File: config.mk
export PLATFORM = ihp-sg13g2
export DESIGN_NAME = race_start_gate_flat
export DESIGN_NICKNAME = d
export VERILOG_FILES = /design/src/rtl/race_start_gate_pkg.sv /design/src/rtl/race_start_gate_if.sv /design/src/rtl/race_start_gate_press_edge_detect.sv /design/src/rtl/race_start_gate.sv /design/src/flat_wrapper.sv
export SDC_FILE = /design/constraint.sdc
export NUM_CORES = 1
export LEC_CHECK = 0
export BUFFER_PORTS_ARGS = -buffer_cell sg13g2_buf_2
export CAP_MARGIN = 20
export CORE_MARGIN = 20
export CORE_UTILIZATION = 60
export CTS_CLUSTER_SIZE = 5
export DETAILED_ROUTE_END_ITERATION = 12
export PLACE_DENSITY = 0.82
export SLEW_MARGIN = 20
export SYNTH_ARGS = -nofsm -noshare
export SYNTH_HDL_FRONTEND = slang
export SYNTH_SLANG_ARGS = --single-unit
File: constraint.sdc
create_clock -name clk -period 1.7 [get_ports clk]
set_input_delay 0.17 -clock clk [delete_from_list [all_inputs] [get_ports clk]]
set_output_delay 0.17 -clock clk [all_outputs]
set_load 0.02 [all_outputs]
File: src/rtl/race_start_gate_pkg.sv
// race_pkg: shared types and constants for the race start gate.
//   race_state_t    : gate FSM states.
//   GREEN..YELLOW   : bit index of each player in the 4-bit player vectors.
//   COUNTDOWN_START : first digit shown by the start lights.
//   max3()          : used to size the shared timer from the tick parameters.
package race_pkg;

   typedef enum logic [2:0] {
      IDLE      = 3'd0,
      ARM       = 3'd1,
      COUNTDOWN = 3'd2,
      RACE      = 3'd3,
      FINISHED  = 3'd4
   } race_state_t;

   localparam int NUM_PLAYERS = 4;
   localparam int GREEN       = 0;
   localparam int RED         = 1;
   localparam int BLUE        = 2;
   localparam int YELLOW      = 3;

   localparam logic [1:0] COUNTDOWN_START = 2'd3;

   function automatic int max3(input int a, input int b, input int c);
      int m;
      m = (a > b) ? a : b;
      return (m > c) ? m : c;
   endfunction

endpackage

File: src/rtl/race_start_gate_if.sv
// race_start_gate_if: groups the button, finish and core-facing signals.
//   slave  : seen by race_start_gate (buttons/finish in, pulses/status out).
//   master : seen by whatever drives the buttons and consumes the outputs.
interface race_start_gate_if;
   import race_pkg::*;

   logic                   btn_green;
   logic                   btn_red;
   logic                   btn_blue;
   logic                   btn_yellow;
   logic                   finish;
   logic                   step_green;
   logic                   step_red;
   logic                   step_blue;
   logic                   step_yellow;
   logic                   game_clear;
   logic [1:0]             countdown;
   logic                   race_active;
   logic [NUM_PLAYERS-1:0] false_start;

   modport slave (
      input  btn_green, btn_red, btn_blue, btn_yellow, finish,
      output step_green, step_red, step_blue, step_yellow,
             game_clear, countdown, race_active, false_start
   );

   modport master (
      output btn_green, btn_red, btn_blue, btn_yellow, finish,
      input  step_green, step_red, step_blue, step_yellow,
             game_clear, countdown, race_active, false_start
   );

endinterface

File: src/rtl/race_start_gate_press_edge_detect.sv
// press_edge_detect: rising-edge detector on the debounced button levels.
//   clk, rst_n : clock and synchronous active-low reset.
//   btn        : debounced levels {yellow,blue,red,green}, 1 = pressed.
//   press      : high for the one cycle in which a level is first seen high.
module press_edge_detect
   import race_pkg::*;
(
   input  logic                   clk,
   input  logic                   rst_n,
   input  logic [NUM_PLAYERS-1:0] btn,
   output logic [NUM_PLAYERS-1:0] press
);

   logic [NUM_PLAYERS-1:0] prev_r;

   // Button history; resets to all ones so a button held through reset is not a press.
   always_ff @(posedge clk) begin
      if (!rst_n) begin
         prev_r <= {NUM_PLAYERS{1'b1}};
      end else begin
         prev_r <= btn;
      end
   end

   assign press = btn & ~prev_r;

endmodule

File: src/rtl/race_start_gate.sv
// race_start_gate: converts debounced buttons into step pulses and runs the
// 3-2-1 start countdown, false-start penalty and post-finish hold.
//   clk, rst_n : clock and synchronous active-low reset.
//   bus        : race_start_gate_if.slave
//                in : btn_green/red/blue/yellow, finish
//                out: step_green/red/blue/yellow, game_clear, countdown,
//                     race_active, false_start {yellow,blue,red,green}
// All outputs come straight from registers.
module race_start_gate
   import race_pkg::*;
#(
   parameter int TICKS_PER_PHASE = 50000000,
   parameter int PENALTY_TICKS   = 25000000,
   parameter int HOLD_TICKS      = 150000000
) (
   input  logic              clk,
   input  logic              rst_n,
   race_start_gate_if.slave  bus
);

   // One down-counter serves all three phases, so size it for the longest.
   localparam int MAX_TICKS = max3(TICKS_PER_PHASE, PENALTY_TICKS, HOLD_TICKS);
   localparam int TIMER_W   = (MAX_TICKS > 1) ? $clog2(MAX_TICKS) : 1;

   localparam logic [TIMER_W-1:0] TIMER_ZERO   = {TIMER_W{1'b0}};
   localparam logic [TIMER_W-1:0] TIMER_ONE    = {{(TIMER_W-1){1'b0}}, 1'b1};
   localparam logic [TIMER_W-1:0] PHASE_LOAD   = TIMER_W'(TICKS_PER_PHASE - 1);
   localparam logic [TIMER_W-1:0] PENALTY_LOAD = TIMER_W'(PENALTY_TICKS - 1);
   localparam logic [TIMER_W-1:0] HOLD_LOAD    = TIMER_W'(HOLD_TICKS - 1);

   race_state_t            state_r, state_s;
   logic [TIMER_W-1:0]     timer_r, timer_s;
   logic [1:0]             countdown_r, countdown_s;
   logic                   race_active_r, race_active_s;
   logic [NUM_PLAYERS-1:0] false_start_r, false_start_s;
   logic [NUM_PLAYERS-1:0] step_r, step_s;
   logic                   game_clear_r, game_clear_s;
   logic [NUM_PLAYERS-1:0] btn_s;
   logic [NUM_PLAYERS-1:0] press_s;
   logic                   penalty_on_s;

   assign btn_s = {bus.btn_yellow, bus.btn_blue, bus.btn_red, bus.btn_green};

   press_edge_detect u_press (
      .clk   (clk),
      .rst_n (rst_n),
      .btn   (btn_s),
      .press (press_s)
   );

   // In RACE the timer counts the penalty window; it saturates at zero.
   assign penalty_on_s = (timer_r != TIMER_ZERO);

   // Next-state and next-output logic for the gate FSM.
   always_comb begin
      state_s       = state_r;
      timer_s       = timer_r;
      countdown_s   = countdown_r;
      race_active_s = race_active_r;
      false_start_s = false_start_r;
      step_s        = {NUM_PLAYERS{1'b0}};
      game_clear_s  = 1'b0;

      case (state_r)
         IDLE: begin
            if (|press_s) begin
               state_s = ARM;
            end else begin
               state_s = IDLE;
            end
         end

         // Hold off the countdown until every button is released.
         ARM: begin
            if (btn_s == {NUM_PLAYERS{1'b0}}) begin
               state_s       = COUNTDOWN;
               game_clear_s  = 1'b1;
               false_start_s = {NUM_PLAYERS{1'b0}};
               countdown_s   = COUNTDOWN_START;
               timer_s       = PHASE_LOAD;
            end else begin
               state_s = ARM;
            end
         end

         // Presses here only mark false starts; they never move a player.
         COUNTDOWN: begin
            false_start_s = false_start_r | press_s;
            if (timer_r != TIMER_ZERO) begin
               timer_s = timer_r - TIMER_ONE;
            end else if (countdown_r > 2'd1) begin
               countdown_s = countdown_r - 2'd1;
               timer_s     = PHASE_LOAD;
            end else begin
               state_s       = RACE;
               countdown_s   = 2'd0;
               race_active_s = 1'b1;
               timer_s       = PENALTY_LOAD;
            end
         end

         // finish wins over any press sampled in the same cycle.
         RACE: begin
            if (bus.finish) begin
               state_s       = FINISHED;
               race_active_s = 1'b0;
               timer_s       = HOLD_LOAD;
            end else begin
               step_s = press_s & ~(false_start_r & {NUM_PLAYERS{penalty_on_s}});
               if (penalty_on_s) begin
                  timer_s = timer_r - TIMER_ONE;
               end else begin
                  timer_s = TIMER_ZERO;
               end
            end
         end

         FINISHED: begin
            if (timer_r == TIMER_ZERO) begin
               state_s = IDLE;
            end else begin
               timer_s = timer_r - TIMER_ONE;
            end
         end

         default: begin
            state_s = IDLE;
         end
      endcase
   end

   // State, timer and output registers.
   always_ff @(posedge clk) begin
      if (!rst_n) begin
         state_r       <= IDLE;
         timer_r       <= TIMER_ZERO;
         countdown_r   <= 2'd0;
         race_active_r <= 1'b0;
         false_start_r <= {NUM_PLAYERS{1'b0}};
         step_r        <= {NUM_PLAYERS{1'b0}};
         game_clear_r  <= 1'b0;
      end else begin
         state_r       <= state_s;
         timer_r       <= timer_s;
         countdown_r   <= countdown_s;
         race_active_r <= race_active_s;
         false_start_r <= false_start_s;
         step_r        <= step_s;
         game_clear_r  <= game_clear_s;
      end
   end

   assign bus.step_green  = step_r[GREEN];
   assign bus.step_red    = step_r[RED];
   assign bus.step_blue   = step_r[BLUE];
   assign bus.step_yellow = step_r[YELLOW];
   assign bus.game_clear  = game_clear_r;
   assign bus.countdown   = countdown_r;
   assign bus.race_active = race_active_r;
   assign bus.false_start = false_start_r;

endmodule

File: src/flat_wrapper.sv
// flat-port wrapper written by rule: the top's interface ports become plain ports
module race_start_gate_flat import race_pkg::*;
#(
   parameter int TICKS_PER_PHASE = 50000000,
   parameter int PENALTY_TICKS   = 25000000,
   parameter int HOLD_TICKS      = 150000000
)
  (clk, rst_n, bus_btn_green, bus_btn_red, bus_btn_blue, bus_btn_yellow, bus_finish, bus_step_green, bus_step_red, bus_step_blue, bus_step_yellow, bus_game_clear, bus_countdown, bus_race_active, bus_false_start);
  race_start_gate_if bus_i ();
  input  logic clk;
  input  logic rst_n;
  input wire logic [$bits(bus_i.btn_green)-1:0] bus_btn_green;
  input wire logic [$bits(bus_i.btn_red)-1:0] bus_btn_red;
  input wire logic [$bits(bus_i.btn_blue)-1:0] bus_btn_blue;
  input wire logic [$bits(bus_i.btn_yellow)-1:0] bus_btn_yellow;
  input wire logic [$bits(bus_i.finish)-1:0] bus_finish;
  output wire logic [$bits(bus_i.step_green)-1:0] bus_step_green;
  output wire logic [$bits(bus_i.step_red)-1:0] bus_step_red;
  output wire logic [$bits(bus_i.step_blue)-1:0] bus_step_blue;
  output wire logic [$bits(bus_i.step_yellow)-1:0] bus_step_yellow;
  output wire logic [$bits(bus_i.game_clear)-1:0] bus_game_clear;
  output wire logic [$bits(bus_i.countdown)-1:0] bus_countdown;
  output wire logic [$bits(bus_i.race_active)-1:0] bus_race_active;
  output wire logic [$bits(bus_i.false_start)-1:0] bus_false_start;
  assign bus_i.btn_green = bus_btn_green;
  assign bus_i.btn_red = bus_btn_red;
  assign bus_i.btn_blue = bus_btn_blue;
  assign bus_i.btn_yellow = bus_btn_yellow;
  assign bus_i.finish = bus_finish;
  assign bus_step_green = bus_i.step_green;
  assign bus_step_red = bus_i.step_red;
  assign bus_step_blue = bus_i.step_blue;
  assign bus_step_yellow = bus_i.step_yellow;
  assign bus_game_clear = bus_i.game_clear;
  assign bus_countdown = bus_i.countdown;
  assign bus_race_active = bus_i.race_active;
  assign bus_false_start = bus_i.false_start;
  race_start_gate #(.TICKS_PER_PHASE(TICKS_PER_PHASE), .PENALTY_TICKS(PENALTY_TICKS), .HOLD_TICKS(HOLD_TICKS)) u_core (.clk(clk), .rst_n(rst_n), .bus(bus_i));
endmodule
# [Word-level counts from Yosys, hierarchy flattened]
# Cells that the tools add are included.
[totals] ff_bits=47 input_bits=7 out_inout_bits=12 word_cells=69
[classes] n_addsub=2 magnitude_cmp=1 n_eq_ne=10 muxes=25 bitwise_logic=8 reduce_logical=15
[op_table] operator="$mux W28" count=5
[op_table] operator="$pmux W28 S4" count=1
[op_table] operator="$logic_not A28 Y1" count=1
[op_table] operator="$reduce_bool A28 Y1" count=1
[op_table] operator="$sub A28 B1 Y28 const B" count=1
[op_table] operator="$mux W26" count=1
[op_table] operator="$pmux W3 S5" count=1
[op_table] operator="$and A4 B4 Y4" count=3
[op_table] operator="$mux W3" count=4
[op_table] operator="$mux W2" count=4
[op_table] operator="$ne A2 B2 Y1 const B" count=4
[op_table] operator="$not A4 Y4" count=2
[op_table] operator="$pmux W4 S2" count=1
[op_table] operator="$reduce_and A4 Y1" count=2
[op_table] operator="$eq A3 B2 Y1 const B" count=2
[op_table] operator="$reduce_and A3 Y1" count=2
[op_table] operator="$mux W1" count=5
[op_table] operator="$logic_not A4 Y1" count=1
[op_table] operator="$mux W4" count=1
[op_table] operator="$ne A2 B1 Y1 const B" count=2
[op_table] operator="$or A4 B4 Y4" count=1
[op_table] operator="$pmux W2 S2" count=1
[op_table] operator="$reduce_and A2 Y1" count=2
[op_table] operator="$reduce_bool A2 Y1" count=2
[op_table] operator="10 further kinds" count=11

# [Longest topological paths before layout]
# Gate-level depths: netlist of run 1.
[logic_depth] depth_word=5 mapped_depth=10 mapped_depth_nobuf=6

# [By module]
# A second synthesis of run 1 with hierarchy kept.
[hier_totals] cells_unflattened=301 hier_area_um2=4651.9
[by_module_without_submodules] module="race_start_gate" n_inst=1 cells_per_inst=288 area_per_inst_um2=4361.6 seq_area_each_um2=2106.5
[by_module_without_submodules] module="press_edge_detect" n_inst=1 cells_per_inst=13 area_per_inst_um2=290.3 seq_area_each_um2=196.0

# [Worst setup path after synthesis of run 1]
# No wires, ideal clock.
[synth_path] kind="reg2reg" start="reg u_core.timer_r[0]" end="reg u_core.timer_r[10]" setup_time_ps=138 t_arrival_ps=1273 required_time_ps=1562 path_slack_ps=289 path_stages_with_launch=10 path_buffers=4 period_less_slack_ps=1411 cell_sequence="dfrbpq_1 -> nor4_2 -> and4_1 -> buf_8 -> nand3_1 -> buf_4 -> a21o_1 -> buf_4 -> buf_8 -> a221oi_1"
[synth_between] elab_chain_len=4 elab_cells_between_ends=10 cone_classes="add/sub: 1; eq/ne: 1; mux: 5; reduce/logical: 3"
[synth_rtl] item="start, declared" line="race_start_gate.sv:32" source="logic [TIMER_W-1:0] timer_r, timer_s;"
[synth_rtl] item="start signal, assigned" line="race_start_gate.sv:144" source="timer_r <= timer_s;"
[synth_rtl] item="$sub A28 B1 Y28 / $reduce_bool A28 Y1 (equally long branches)"
[synth_rtl] item="$mux W28" line="race_start_gate.sv:110" source="if (penalty_on_s) begin"
[synth_rtl] item="$mux W28" line="race_start_gate.sv:104" source="if (bus.finish) begin"
[synth_rtl] item="$pmux W28 S4" line="race_start_gate.sv:64" source="case (state_r)"
# Parallel ways exist; a longest one is shown, timed or not. The select of a mux whose other input is x is not followed.
# A chain may end at the register's enable or synchronous reset.

# [Worst setup path after layout of run 1]
[layout_path] start="reg u_core.timer_r[12]" end="reg u_core.timer_r[1]"
[layout_between] elab_chain_len=4 elab_cells_between_ends=8 cone_classes="eq/ne: 1; mux: 4; reduce/logical: 3"
[layout_rtl] item="$reduce_bool A28 Y1" line="race_start_gate.sv:52, race_start_gate.sv:89"
[layout_rtl] item="$mux W28" line="race_start_gate.sv:110"
[layout_rtl] item="$mux W28" line="race_start_gate.sv:104"
[layout_rtl] item="$pmux W28 S4" line="race_start_gate.sv:64"
# Parallel ways exist; a longest one is shown, timed or not.

==> results.txt, run 1 <==
Adding up every negative setup slack in the final design gives 0 ps. The destination of the worst register-to-register timing path is u_core.timer_r[1]. The number of buffers and inverters on the critical path is 2. Data on the critical path is required at its endpoint by 1800 ps. The area of the multi-input gates is 2473 um^2. The final worst setup slack is 108.8 ps. Synthesis instantiated 32 different standard cells from the library. The number of max-fanout violations in the final report came to 0. The net switching power came out at 0.5295 mW. The site row count is 23.

The kind of start point of the critical path is a register. The signal on the critical path passes through nor4_1 > and4_1 > nand3_1 > buf_4 > o21ai_1 > buf_1 > nand2_1 > a22oi_1. The depth of the CTS H-tree came out at 3. The total setup violations reported at the end of the flow is 0. Counting I/O delays and the setup requirement, the final critical path takes 1591 ps.

The cell family contributing the most delay on the critical path is simple AND/OR/NAND/NOR gates. In this run the clock root is driven by a sg13g2_buf_4. The number of hold-repair buffers added at the cts stage came out at 0. The number of buffers inserted during clock tree synthesis came out at 9. The number of input and output port buffers inserted is 18. The cell leakage power is 156.5 nW. The first routing iteration left 192 violations.

The routability-driven placement congestion ratio is 0.4829. Summing the areas of all xor and xnor instances in the mapped netlist gives 0.8590% of the synthesized area. The max-slew headroom at the worst pin is 85.19%. The maximum clock rate is 0.6285 GHz. After detailed routing, the Metal3 layer carries 4317 um of wire. The clock input transition at the sequential cells of the worst setup and hold paths came out at 50 ps. The first detailed-routing pass ran for 5 iterations. The wire length of the first global-routing pass came out at 15650 um. Global routing consumed, over all layers together, 7.896% of the routing resources.

After synthesis, the share of cell area in mux cells is 0%. Counting every sink on the clock net gives 47. The min-delay analysis places its worst path in the category primary input to register. The maximum net fanout on the critical path came out at 8. Summing the areas of all compound-gate instances in the mapped netlist gives 20.65% of the synthesized area.

The reg-to-reg setup timing slack came out at 110 ps. In the final layout, flip-flops and latches occupy 2302 um^2. Clock latency on the worst-skew pair, taken at its later pin, is 230 ps. The arrival time reported for the critical path endpoint is 1700 ps. The number of cells in the finished layout apart from fillers is 430. In the global route stage, Metal3 resource usage came out at 12.48%.

The final layout contains 438 nets. The total of warnings raised by yosys is 1. The cell area after technology mapping came out at 5069 um^2.

The total of fill cells in the finished design is 413. The mean instance size in the synthesized netlist came out at 14.95 um^2. The die span in x came out at 131.9 um. The share of total power dissipated in sequential elements is 64.2%. The share of the Yosys chip area taken by registers is 45.42%. The path with the worst hold slack has its endpoint at u_core.u_press.prev_r[0]. The count of placed standard cells including taps came out at 419. After detailed routing, the average wire length per cell comes to 22.50 um. Setup repair after global routing left no endpoint under its margin. During tapcell insertion the tool placed 0 well taps. The proportion of power drawn by the clock network came out at 17.8%. The setup clock skew after layout is 4.772 ps.

Cell internal power was estimated by the tool at 1.871 mW. The pin slew with the least headroom to its limit came out at 371.3 ps. Prior to clock tree synthesis, the placed netlist has a worst setup slack of 34.33 ps. The total global routing overflow came out at 0. STA classifies the critical path endpoint as a register. After global routing, the most crowded layer is Metal2. The remaining antenna violation count after routing is 0.

The flop and latch count out of synthesis came out at 47. The count of cells along the worst register-to-register path came out at 8. The overall power after layout is 2.400 mW.

The wire length the detailed router placed on Metal2 came out at 4830 um. The synthesized instance count is 339. On the worst path, the slowest cell contributes a delay of 260 ps.

The vertical die dimension is 131.9 um. Using the TritonRoute via totals, the vias-per-cell ratio works out to 6.237. Summing over every cut layer, the via total after detailed routing is 2682.

The number of failing hold endpoints at the final stage is 0. The placeable core region is 7971 um^2. Summed over all nets, wire length on Metal4 after detailed routing comes to 514 um. Summed over all nets, the half-perimeter wirelength after detailed placement is 7572 um. The floorplan step defined a die boundary enclosing 17400 um^2. The final number of max-transition violations is 0. After layout, the worst path uses 93.60% of the clock period. The worst hold path begins at bus_btn_green. The clock passes through at most 2 buffers. In this run the critical register-to-register path is launched from u_core.timer_r[12]. The initial antenna violation count is 0.

The number of global-route vias before repair is 2590. The net switching fraction of the power is 22.06%. The initial utilization of the core area, before any placement, comes to 63.60%.

TritonCTS built the clock tree. After synthesis, the largest family of logic cells by area is simple AND/OR/NAND/NOR gates. The power per cell area is 416.3 nW/um^2.

The detailed-route wire length is 9677 um. The slowest stage of the critical path belongs to the cell sg13g2_and4_1. The DRC violation count after routing is 0. IR analysis of the VDD net gives a maximum drop of 5.680 mV. The post-synthesis simple-gate area fraction is 27.27%. The run finished with clean final reports. Entering global routing, the biggest net connects 9 pins. The share of post-route cells with drive strength above 1 came out at 9.070%.

The fraction of Metal2 tracks used by global routing came out at 19.95%. In this run, the combinational gates consume 18.0% of the power. The worst hold path depth came out at 2. The global routing Metal4 resource utilization is 0.08099%. The leading register cell type out of synthesis is sg13g2_dfrbpq_1. The number of ports placed on the die boundary came out at 19. The number of antenna diodes in the final layout is 0. Relative to the synthesized area, the layout overhead comes to 13.74%. The number of maximum-capacitance constraint violations came out at 0. The critical path in this run is classified as register to register.
per-layer routing:
metal	part of all wire [%]	up-vias
Metal5	0.14	-
Metal4	5.3	4
Metal3	45	95
Metal2	50	1209
Metal1	-	1374
kinds of logic (layout without fill, tap and decap cells):
group,count (synthesis),in the layout
buffers and inverters,34,79
flip-flops,47,47
AND/OR/NAND/NOR,149,149
XOR/XNOR,3,3
other,1,47
AO/OA/AOI/OAI,105,105
stage by stage:
| stage | utilization (%) | hold WS, ps | cell area (um^2) |
|---|---|---|---|
| finish | 72.34 | 105.6 | 5766 |
| global route | 72.34 | 91.49 | 5766 |
| CTS | 72.14 | 94.45 | 5750 |
| detailed placement | 70.43 | 282.1 | 5614 |
| global placement | 70.43 | 283.3 | 5614 |
| floorplan | - | 266.8 | 5403 |
synthesized netlist by cell type (9+ instances only):
library cell,number,share of area (%)
sg13g2_dfrbpq_1,47,45
sg13g2_a22oi_1,10,2.1
sg13g2_nand3_1,10,1.8
sg13g2_nor2_1,29,4.2
sg13g2_a21oi_1,43,7.7
sg13g2_o21ai_1,36,6.4
sg13g2_nand2_1,36,5.2
sg13g2_nor3_1,13,2.3
sg13g2_and2_1,12,2.1
sg13g2_a221oi_1,9,2.6
sg13g2_inv_1,17,1.8
power by group through the flow:
stage | Clock [mW] | Sequential, mW | Combinational, mW
2_1_floorplan | 0 | 1.56 | 0.324
3_3_place_gp | 0 | 1.56 | 0.397
3_5_place_dp | 0 | 1.56 | 0.403
4_1_cts | 0.448 | 1.54 | 0.406
5_1_grt | 0.483 | 1.54 | 0.469
6_report | 0.428 | 1.54 | 0.431
layout by cell type (no fill, tap or decap):
| master | Yosys | final |
|---|---|---|
| sg13g2_and2_1 | 12 | 12 |
| sg13g2_nor2b_1 | 8 | 8 |
| sg13g2_inv_1 | 17 | 18 |
| sg13g2_a21oi_2 | 1 | 1 |
| sg13g2_a21o_1 | 6 | 6 |
| sg13g2_nand4_1 | 4 | 4 |
| sg13g2_and4_1 | 2 | 2 |
| sg13g2_and3_1 | 2 | 2 |
| sg13g2_or4_1 | 1 | 1 |
| sg13g2_nand2_1 | 36 | 36 |
| sg13g2_xnor2_1 | 1 | 1 |
| sg13g2_tiehi | 1 | 47 |
| sg13g2_nand3b_1 | 3 | 3 |
| sg13g2_o21ai_1 | 36 | 36 |
| sg13g2_a22oi_1 | 10 | 10 |
| sg13g2_buf_4 | 2 | 10 |
| sg13g2_nor3_1 | 13 | 13 |
| sg13g2_buf_1 | 8 | 31 |
| sg13g2_nor2_1 | 29 | 29 |
| sg13g2_or3_1 | 2 | 2 |
| sg13g2_xor2_1 | 2 | 2 |
| sg13g2_nand2b_1 | 7 | 7 |
| sg13g2_nor4_1 | 8 | 8 |
| sg13g2_or2_1 | 4 | 4 |
| sg13g2_a221oi_1 | 9 | 9 |
| sg13g2_nor3_2 | 3 | 3 |
| sg13g2_a21oi_1 | 43 | 43 |
| sg13g2_buf_2 | 4 | 20 |
| sg13g2_nor4_2 | 5 | 5 |
| sg13g2_dfrbpq_1 | 47 | 47 |
| sg13g2_nand3_1 | 10 | 10 |
worst reg2reg max path, stage delays in order, from the launching register on:
cell	delay, ps
sg13g2_dfrbpq_1	210
sg13g2_nor4_1	230
sg13g2_and4_1	260
sg13g2_nand3_1	110
sg13g2_buf_4	120
sg13g2_o21ai_1	160
sg13g2_buf_1	190
sg13g2_nand2_1	90
sg13g2_a22oi_1	90
what timing repair did:
item,in CTS,in global routing
resized for setup,0,1
endpoints found under the setup margin,0,22
setup buffers,0,1
hold endpoints to repair,0,0
worst max path at each step:
stage,depth (start not counted),slack (ps),start,to
after global placement,7,160,u_core.timer_r[0],u_core.timer_r[1]
after floorplan,9,290,u_core.timer_r[0],u_core.timer_r[10]
after global routing,9,4,u_core.timer_r[12],u_core.timer_r[13]
after detailed placement,7,30,u_core.timer_r[12],u_core.timer_r[20]
final,8,110,u_core.timer_r[12],u_core.timer_r[1]
after CTS,7,10,u_core.timer_r[12],u_core.timer_r[20]
area by class of cell:
type	count	share of cell area [%]
sequential	47	39.93
clock inverter	1	0.09440
timing repair buffer	52	7.300
multi-input combinational	257	42.89
inverter	17	1.605
clock buffer	9	2.266
tie	47	5.916
flip-flops by register name (all words and copies together) (netlist names):
| name | count |
|---|---|
| u_core.timer_r | 28 |
| u_core.state_r | 3 |
| u_core.bus.race_active | 1 |
| u_core.bus.countdown | 2 |
| u_core.bus.game_clear | 1 |
| u_core.u_press.prev_r | 4 |
| u_core.bus.false_start | 4 |
| u_core.step_r | 4 |
Power figures use the tool's default switching activity.
==> inputs of run 2 (changes only) <==
==> constraint.sdc (replaced) <==
create_clock -name clk -period 1.7 [get_ports clk]
set_input_delay 0.085 -clock clk [delete_from_list [all_inputs] [get_ports clk]]
set_output_delay 0.085 -clock clk [all_outputs]
set_load 0.02 [all_outputs]
==> run 2 against run 1 <==
  * Final area about the same
  * Core utilization about the same
  * Via count increased by 0.93%
  * Largest cell class unchanged
==> results.txt, run 2 (synthesis gave the netlist of run 1 again) <==
Setup repair after global routing left no endpoint under its margin. The remaining antenna violation count after routing is 0 (unchanged). The setup TNS came to 0 ps (unchanged).

The worst supply voltage drop on vdd was 4.921 mV (-13%). The time the worst path needs with I/O delays and setup is 1601 ps (+9.460 ps). The placed instance area came to 5614 um^2 (unchanged). The final HPWL from detailed placement was 7650 um (+1.0%).

The worst setup path is launched from a register. The area of the multi-input gates is 2473 um^2 (unchanged). The detailed-route wire length came to 9702 um (+0.26%). The worst-case hold slack came out at 26.63 ps (-79.01 ps).

The number of maximum-capacitance constraint violations is 0 (unchanged). The placeable core region came out at 7971 um^2 (unchanged). The cell leakage power came out at 162.8 nW (+4.0%). The clock input transition at the sequential cells of the worst setup and hold paths is 50 ps (about the same).

The average wire per standard cell came out at 22.56 um (+0.26%). The path type of the worst min-delay path is primary input to register. The combined buffer and inverter count along the critical path is 2 (unchanged). The final number of max-transition violations came out at 0 (unchanged). The number of global-route vias before repair came out at 2666 (+2.9%). STA classifies the critical path endpoint as a register.

Ranked by flip-flop count, first place goes to u_core.timer_r. The area enclosed by the die boundary was 17400 um^2 (unchanged). The clock insertion delay at the later pin of the skew report came out at 230 ps (about the same). The finished layout cell area came out at 5764 um^2 (about the same). The root buffer cell chosen for the clock tree is sg13g2_buf_4. The setup clock skew after layout came out at 3.990 ps (-0.7823 ps). The die span in x was 131.9 um (unchanged). The number of gates resized after CTS came out at 0 (unchanged). The delay contributed by the slowest stage of the critical path came to 260 ps (about the same). The share of the cycle needed by the critical path after routing came out at 94.16% (+0.56 points).

The maximum number of pins on one net before global-route repair came to 9 (unchanged). The maximum clock rate was 0.6248 GHz (-0.59%). The total of fill cells in the finished design came out at 383 (-7.3%).

The top cell types in the final layout, fill and taps aside, are 47 x sg13g2_dfrbpq_1, 47 x sg13g2_tiehi, 43 x sg13g2_a21oi_1. The area added between synthesis and finish came out at 13.71% (about the same). The power per cell area came out at 416.5 nW/um^2 (about the same). The cell at the slowest stage of the critical path is sg13g2_and4_1. The total setup violations reported at the end of the flow is 0 (unchanged). The critical path goes through nor4_1 > and4_1 > nand3_1 > buf_4 > a21o_1 > buf_1 > a221oi_1. The maximum count of clock buffers along a single path came out at 2 (unchanged). The final worst setup slack is 99.36 ps (-9.460 ps). The number of detailed-routing iterations run before antenna repair is 4 (-1). The total global routing overflow came out at 0 (unchanged). The arrival time reported for the critical path endpoint is 1680 ps (-20 ps). The antenna diode instance count is 0 (unchanged).

The number of buffers inserted during clock tree synthesis is 9 (unchanged). The initial antenna violation count came out at 0 (unchanged). The share of post-route cells with drive strength above 1 is 8.837% (-0.23 points). The total number of vias came to 2707 (+0.93%). The site row count came to 23 (unchanged).

The number of failing hold endpoints at the final stage is 0 (unchanged). The depth of the CTS H-tree came out at 3 (unchanged). The required time reported for the critical path endpoint is 1780 ps (-20 ps). The DRC violation count after routing came out at 0 (unchanged).

The wire length the detailed router placed on Metal2 is 4774 um (-1.2%). The count of clock tree sinks was 47 (unchanged). The number of max-fanout violations in the final report came out at 0 (unchanged). The total length of routed Metal3 wires came out at 4250 um (-1.6%). The number of input and output port buffers inserted came to 18 (unchanged). The overall power after layout was 2.401 mW (about the same). The max-slew headroom at the worst pin came out at 87.78% (+2.6 points). The cell family contributing the most delay on the critical path is simple AND/OR/NAND/NOR gates.

The starting DRC count in detailed routing came out at 283 (+47%). The initial cell density of the core is 63.60% (unchanged). The total Metal4 wirelength after detailed routing came to 652 um (+27%). The vertical die dimension is 131.9 um (unchanged). The area occupied by registers is 2302 um^2 (unchanged).

The overall track demand over capacity in global routing came out at 8.024% (+0.13 points). The number of ports placed on the die boundary came out at 19 (unchanged). The pin slew with the least headroom to its limit is 306.4 ps (-64.91 ps).

The post-place setup slack came out at 86.66 ps (+52.33 ps). The maximum net fanout on the critical path came out at 8 (unchanged). The final net count was 438 (unchanged). The number of flip-flops in the largest register came out at 28 (unchanged).

The number of vias per cell came out at 6.295 (+0.93%). The run finished with clean final reports. The worst setup path category is register to register. The wire length of the first global-routing pass is 15960 um (+2.0%). TritonCTS built the clock tree. The routability-driven placement congestion ratio was 0.4833 (about the same). The well tap count is 0 (unchanged).
==> run 2: worst paths after layout <==
check                                            endpoint  cells past startpoint                       from  slack [ps]
worst max-delay path                   u_core.timer_r[10]                      7         u_core.timer_r[12]         100
worst max register to register         u_core.timer_r[10]                      7         u_core.timer_r[12]         100
worst min-delay path             u_core.u_press.prev_r[0]                      2              bus_btn_green          30
worst min register to register  u_core.bus.false_start[2]                      2  u_core.bus.false_start[2]         300
==> run 2: timing repair <==
item,CTS,global route
hold buffers,0,0
endpoints found under the setup margin,0,23
setup buffers,0,1
==> run 2: per-layer routing <==
layer	GRT usage (%)	part of all wire, %
Metal2	20.44	49
Metal4	0.1350	6.7
Metal3	12.53	44
Metal5	0	0.26
==> run 2: layout make-up <==
cell class                 instances  area share (%)
multi-input combinational        257           42.90
tie                               47           5.918
clock buffer                       9           2.266
timing repair buffer              52           7.271
clock inverter                     1         0.09443
sequential                        47           39.94
inverter                          17           1.605
==> run 2: where the power goes <==
group	internal [mW]	switching, mW
Combinational	0.152	0.281
Sequential	1.52	0.0193
Clock	0.196	0.230
Total	1.87	0.530
==> run 2: through the flow <==
stage,std cells,util [%]
after detailed placement,419,70.43
after global routing,430,72.32
after global placement,419,70.43
after CTS,429,72.14
final,430,72.32
after floorplan,385,-
==> inputs of run 3 (changes only) <==
- CAP_MARGIN: 20 -> unset
- REMOVE_ABC_BUFFERS: unset -> 1
==> run 3 against run 2 <==
  * Final cell count down 0.93%
  * Critical endpoint is now u_core.timer_r[4]
  * Via count down 1.1%
  * Sequential share of layout area down 0.050 points
  * Power up 0.31%
  * Critical path depth up 2
  * Wire length up 2.3%
  * Largest power group unchanged
  * Final area up 0.13%
  * Combinational power up 2%
==> results.txt, run 3 (synthesis gave the netlist of run 1 again) <==
The time the worst path needs with I/O delays and setup came out at 1565 ps (-35.46 ps). The clock insertion delay at the later pin of the skew report came out at 230 ps (about the same). The reg-to-reg setup timing slack was 130 ps (+40 ps). The path class of the tightest hold or removal check is primary input to register. The vertical die dimension came out at 131.9 um (unchanged). The finished layout cell area is 5772 um^2 (+0.13%). The run finished with clean final reports. The initial cell density of the core came out at 63.60% (unchanged).

The placed instance area was 5585 um^2 (-0.52%). The final HPWL from detailed placement came out at 7741 um (+1.2%). The worst hold path terminates at u_core.u_press.prev_r[3].

Relative to the synthesized area, the layout overhead comes to 13.85%. By startpoint and endpoint, the worst setup path is classified as register to register. The maximum number of pins on one net before global-route repair came out at 9 (unchanged). The number of maximum-capacitance constraint violations came out at 0 (unchanged). The initial antenna violation count is 0 (unchanged). The clock input transition at the sequential cells of the worst setup and hold paths came out at 50 ps (about the same). The placeable core region is 7971 um^2 (unchanged). The maximum clock rate was 0.6389 GHz (+2.3%). In this run the critical register-to-register path is launched from u_core.timer_r[23]. The max-slew headroom at the worst pin is 86.15% (-1.6 points). The average wire per standard cell was 23.30 um (+3.3%). The number of ports placed on the die boundary is 19 (unchanged). The share of post-route cells with drive strength above 1 was 10.33% (+1.5 points). The startpoint identified for the worst hold timing path is bus_btn_yellow. The worst hold path depth is 2 (unchanged).

The site row count is 23 (unchanged). The number of failing hold endpoints at the final stage is 0 (unchanged). The maximum net fanout on the critical path is 8 (unchanged). In this run the clock root is driven by a sg13g2_buf_4. The die span in x came out at 131.9 um (unchanged).

The pin slew with the least headroom to its limit came out at 347.3 ps (+40.90 ps). The antenna diode instance count is 0 (unchanged). The total setup violations reported at the end of the flow came out at 0 (unchanged). The worst-case hold slack is 17.56 ps (-9.073 ps). The net switching power is 0.5393 mW (+1.7%).

The count of placed standard cells including taps came out at 414 (-1.2%). The total global routing overflow is 0 (unchanged). The library cells used most frequently in the layout, excluding fill and tap cells, are 47 x sg13g2_dfrbpq_1, 47 x sg13g2_tiehi, 43 x sg13g2_a21oi_1. The number of flip-flops in the largest register is 28 (unchanged).

The number of input and output port buffers inserted came out at 18 (unchanged). The final number of max-transition violations was 0 (unchanged). The power per cell area came out at 417.3 nW/um^2 (+0.18%). The share of power burned in registers came to 64.0% (-0.2 points).

The depth of the CTS H-tree is 3 (unchanged). The number of detailed-routing iterations run before antenna repair is 4 (unchanged). The total number of vias is 2678 (-1.1%). The overall track demand over capacity in global routing was 8.100% (+0.076 points). The proportion of power drawn by the clock network was 17.8% (about the same). The number of global-route vias before repair is 2631 (-1.3%). The worst supply voltage drop on vdd came to 4.847 mV (-1.5%). The count of cells along the worst register-to-register path was 9 (+2).

The number of vias per cell came out at 6.286 (-0.14%). STA classifies the critical path endpoint as a register. The number of max-fanout violations in the final report came out at 0 (unchanged). The remaining antenna violation count after routing is 0 (unchanged). The register ranked first by flip-flop count is u_core.timer_r. The final net count is 434 (-0.91%). The well tap count came out at 0 (unchanged). The cell leakage power was 161.5 nW (-0.81%). The combinational share of power is 18.3% (+0.3 points). The worst setup path is launched from a register.

Setup repair after global routing left no endpoint under its margin. The routability-driven placement congestion ratio came out at 0.4673 (-3.3%). The arrival time reported for the critical path endpoint is 1680 ps (about the same). The utilization after layout is 72.41% (+0.091 points). The count of clock tree sinks is 47 (unchanged). The share of the cycle needed by the critical path after routing was 92.07% (-2.1 points). The number of cells in the finished layout apart from fillers came out at 426 (-0.93%). The maximum count of clock buffers along a single path is 2 (unchanged). The worst register-to-register path ends at u_core.timer_r[4]. The DRC violation count after routing came out at 0 (unchanged).

TritonCTS built the clock tree. The number of buffers inserted during clock tree synthesis is 9 (unchanged). The area enclosed by the die boundary came out at 17400 um^2 (unchanged). The detailed-route wire length came out at 9927 um (+2.3%). The internal power is 1.869 mW (about the same). The required time reported for the critical path endpoint came out at 1820 ps (+40 ps). The wire length of the first global-routing pass is 16010 um (+0.31%). The setup clock skew after layout is 4.170 ps (+0.1804 ps). The net switching fraction of the power came out at 22.39% (+0.31 points). The starting DRC count in detailed routing is 220 (-22%).
==> run 3: cell count changes in the layout (fill, tap and decap cells not counted) <==
cell	change
sg13g2_a21o_1	-1
sg13g2_a21o_2	+1
sg13g2_buf_1	-6
sg13g2_buf_2	+1
sg13g2_buf_4	+1
sg13g2_nand2_1	-1
sg13g2_nand2_2	+1
sg13g2_nor4_1	-2
sg13g2_nor4_2	+2
==> run 3: timing repair <==
action                                  CTS  global route
hold buffers                              0             0
endpoints found under the hold margin     0             0
setup buffers                             0             2
endpoints found under the setup margin    0            18
resized for setup                         0             5
==> run 3: worst max-delay path: stages, from the launching register on <==
cell and delay [ps]:
sg13g2_dfrbpq_1 210, sg13g2_or4_1 260, sg13g2_nor4_2 180, sg13g2_nand3_1 130, sg13g2_buf_4 110, sg13g2_buf_1 70
sg13g2_a21o_2 200, sg13g2_buf_4 130, sg13g2_o21ai_1 110, sg13g2_nor3_2 50
==> run 3: worst max-delay path by stage <==
stage / slack (ps) / from / cells after the start / end
finish: 130 / u_core.timer_r[23] / 9 / u_core.timer_r[4]
global route: 30 / u_core.timer_r[23] / 9 / u_core.timer_r[4]
CTS: 30 / u_core.timer_r[23] / 7 / u_core.timer_r[20]
detailed placement: 50 / u_core.timer_r[23] / 7 / u_core.timer_r[20]
global placement: 130 / u_core.timer_r[23] / 7 / u_core.timer_r[20]
floorplan: -290 / u_core.timer_r[0] / 6 / u_core.timer_r[20]
==> run 3: layout make-up <==
cell class,count,area [um^2]
sequential,47,2302
fill,391,2199
clock inverter,1,5.443
multi-input combinational,257,2500
inverter,17,92.53
tie,47,341.1
timing repair buffer,48,399.2
clock buffer,9,130.6
==> run 3: power groups by stage <==
stage	sequential [mW]	combinational (mW)	clock, mW
after floorplan	1.56	0.272	0
after global placement	1.56	0.393	0
after CTS	1.54	0.407	0.445
final	1.54	0.440	0.428
after global routing	1.54	0.477	0.478
after detailed placement	1.56	0.405	0
==> run 3: stage by stage <==
step | total power [mW] | TNS [ps] | setup WS (ps)
after CTS | 2.392 | 0 | 30.91
after detailed placement | 1.964 | 0 | 47.26
final | 2.408 | 0 | 134.8
after global placement | 1.951 | 0 | 131.0
after floorplan | 1.830 | -2819 | -292.0
after global routing | 2.495 | 0 | 27.67
==> run 3: routing by layer <==
layer,vias to the layer above,GRT usage [%],routed length [um]
Metal4,0,0.1890,636
Metal3,134,12.00,4263
Metal5,-,0,0
Metal1,1367,-,-
Metal2,1177,21.44,5027
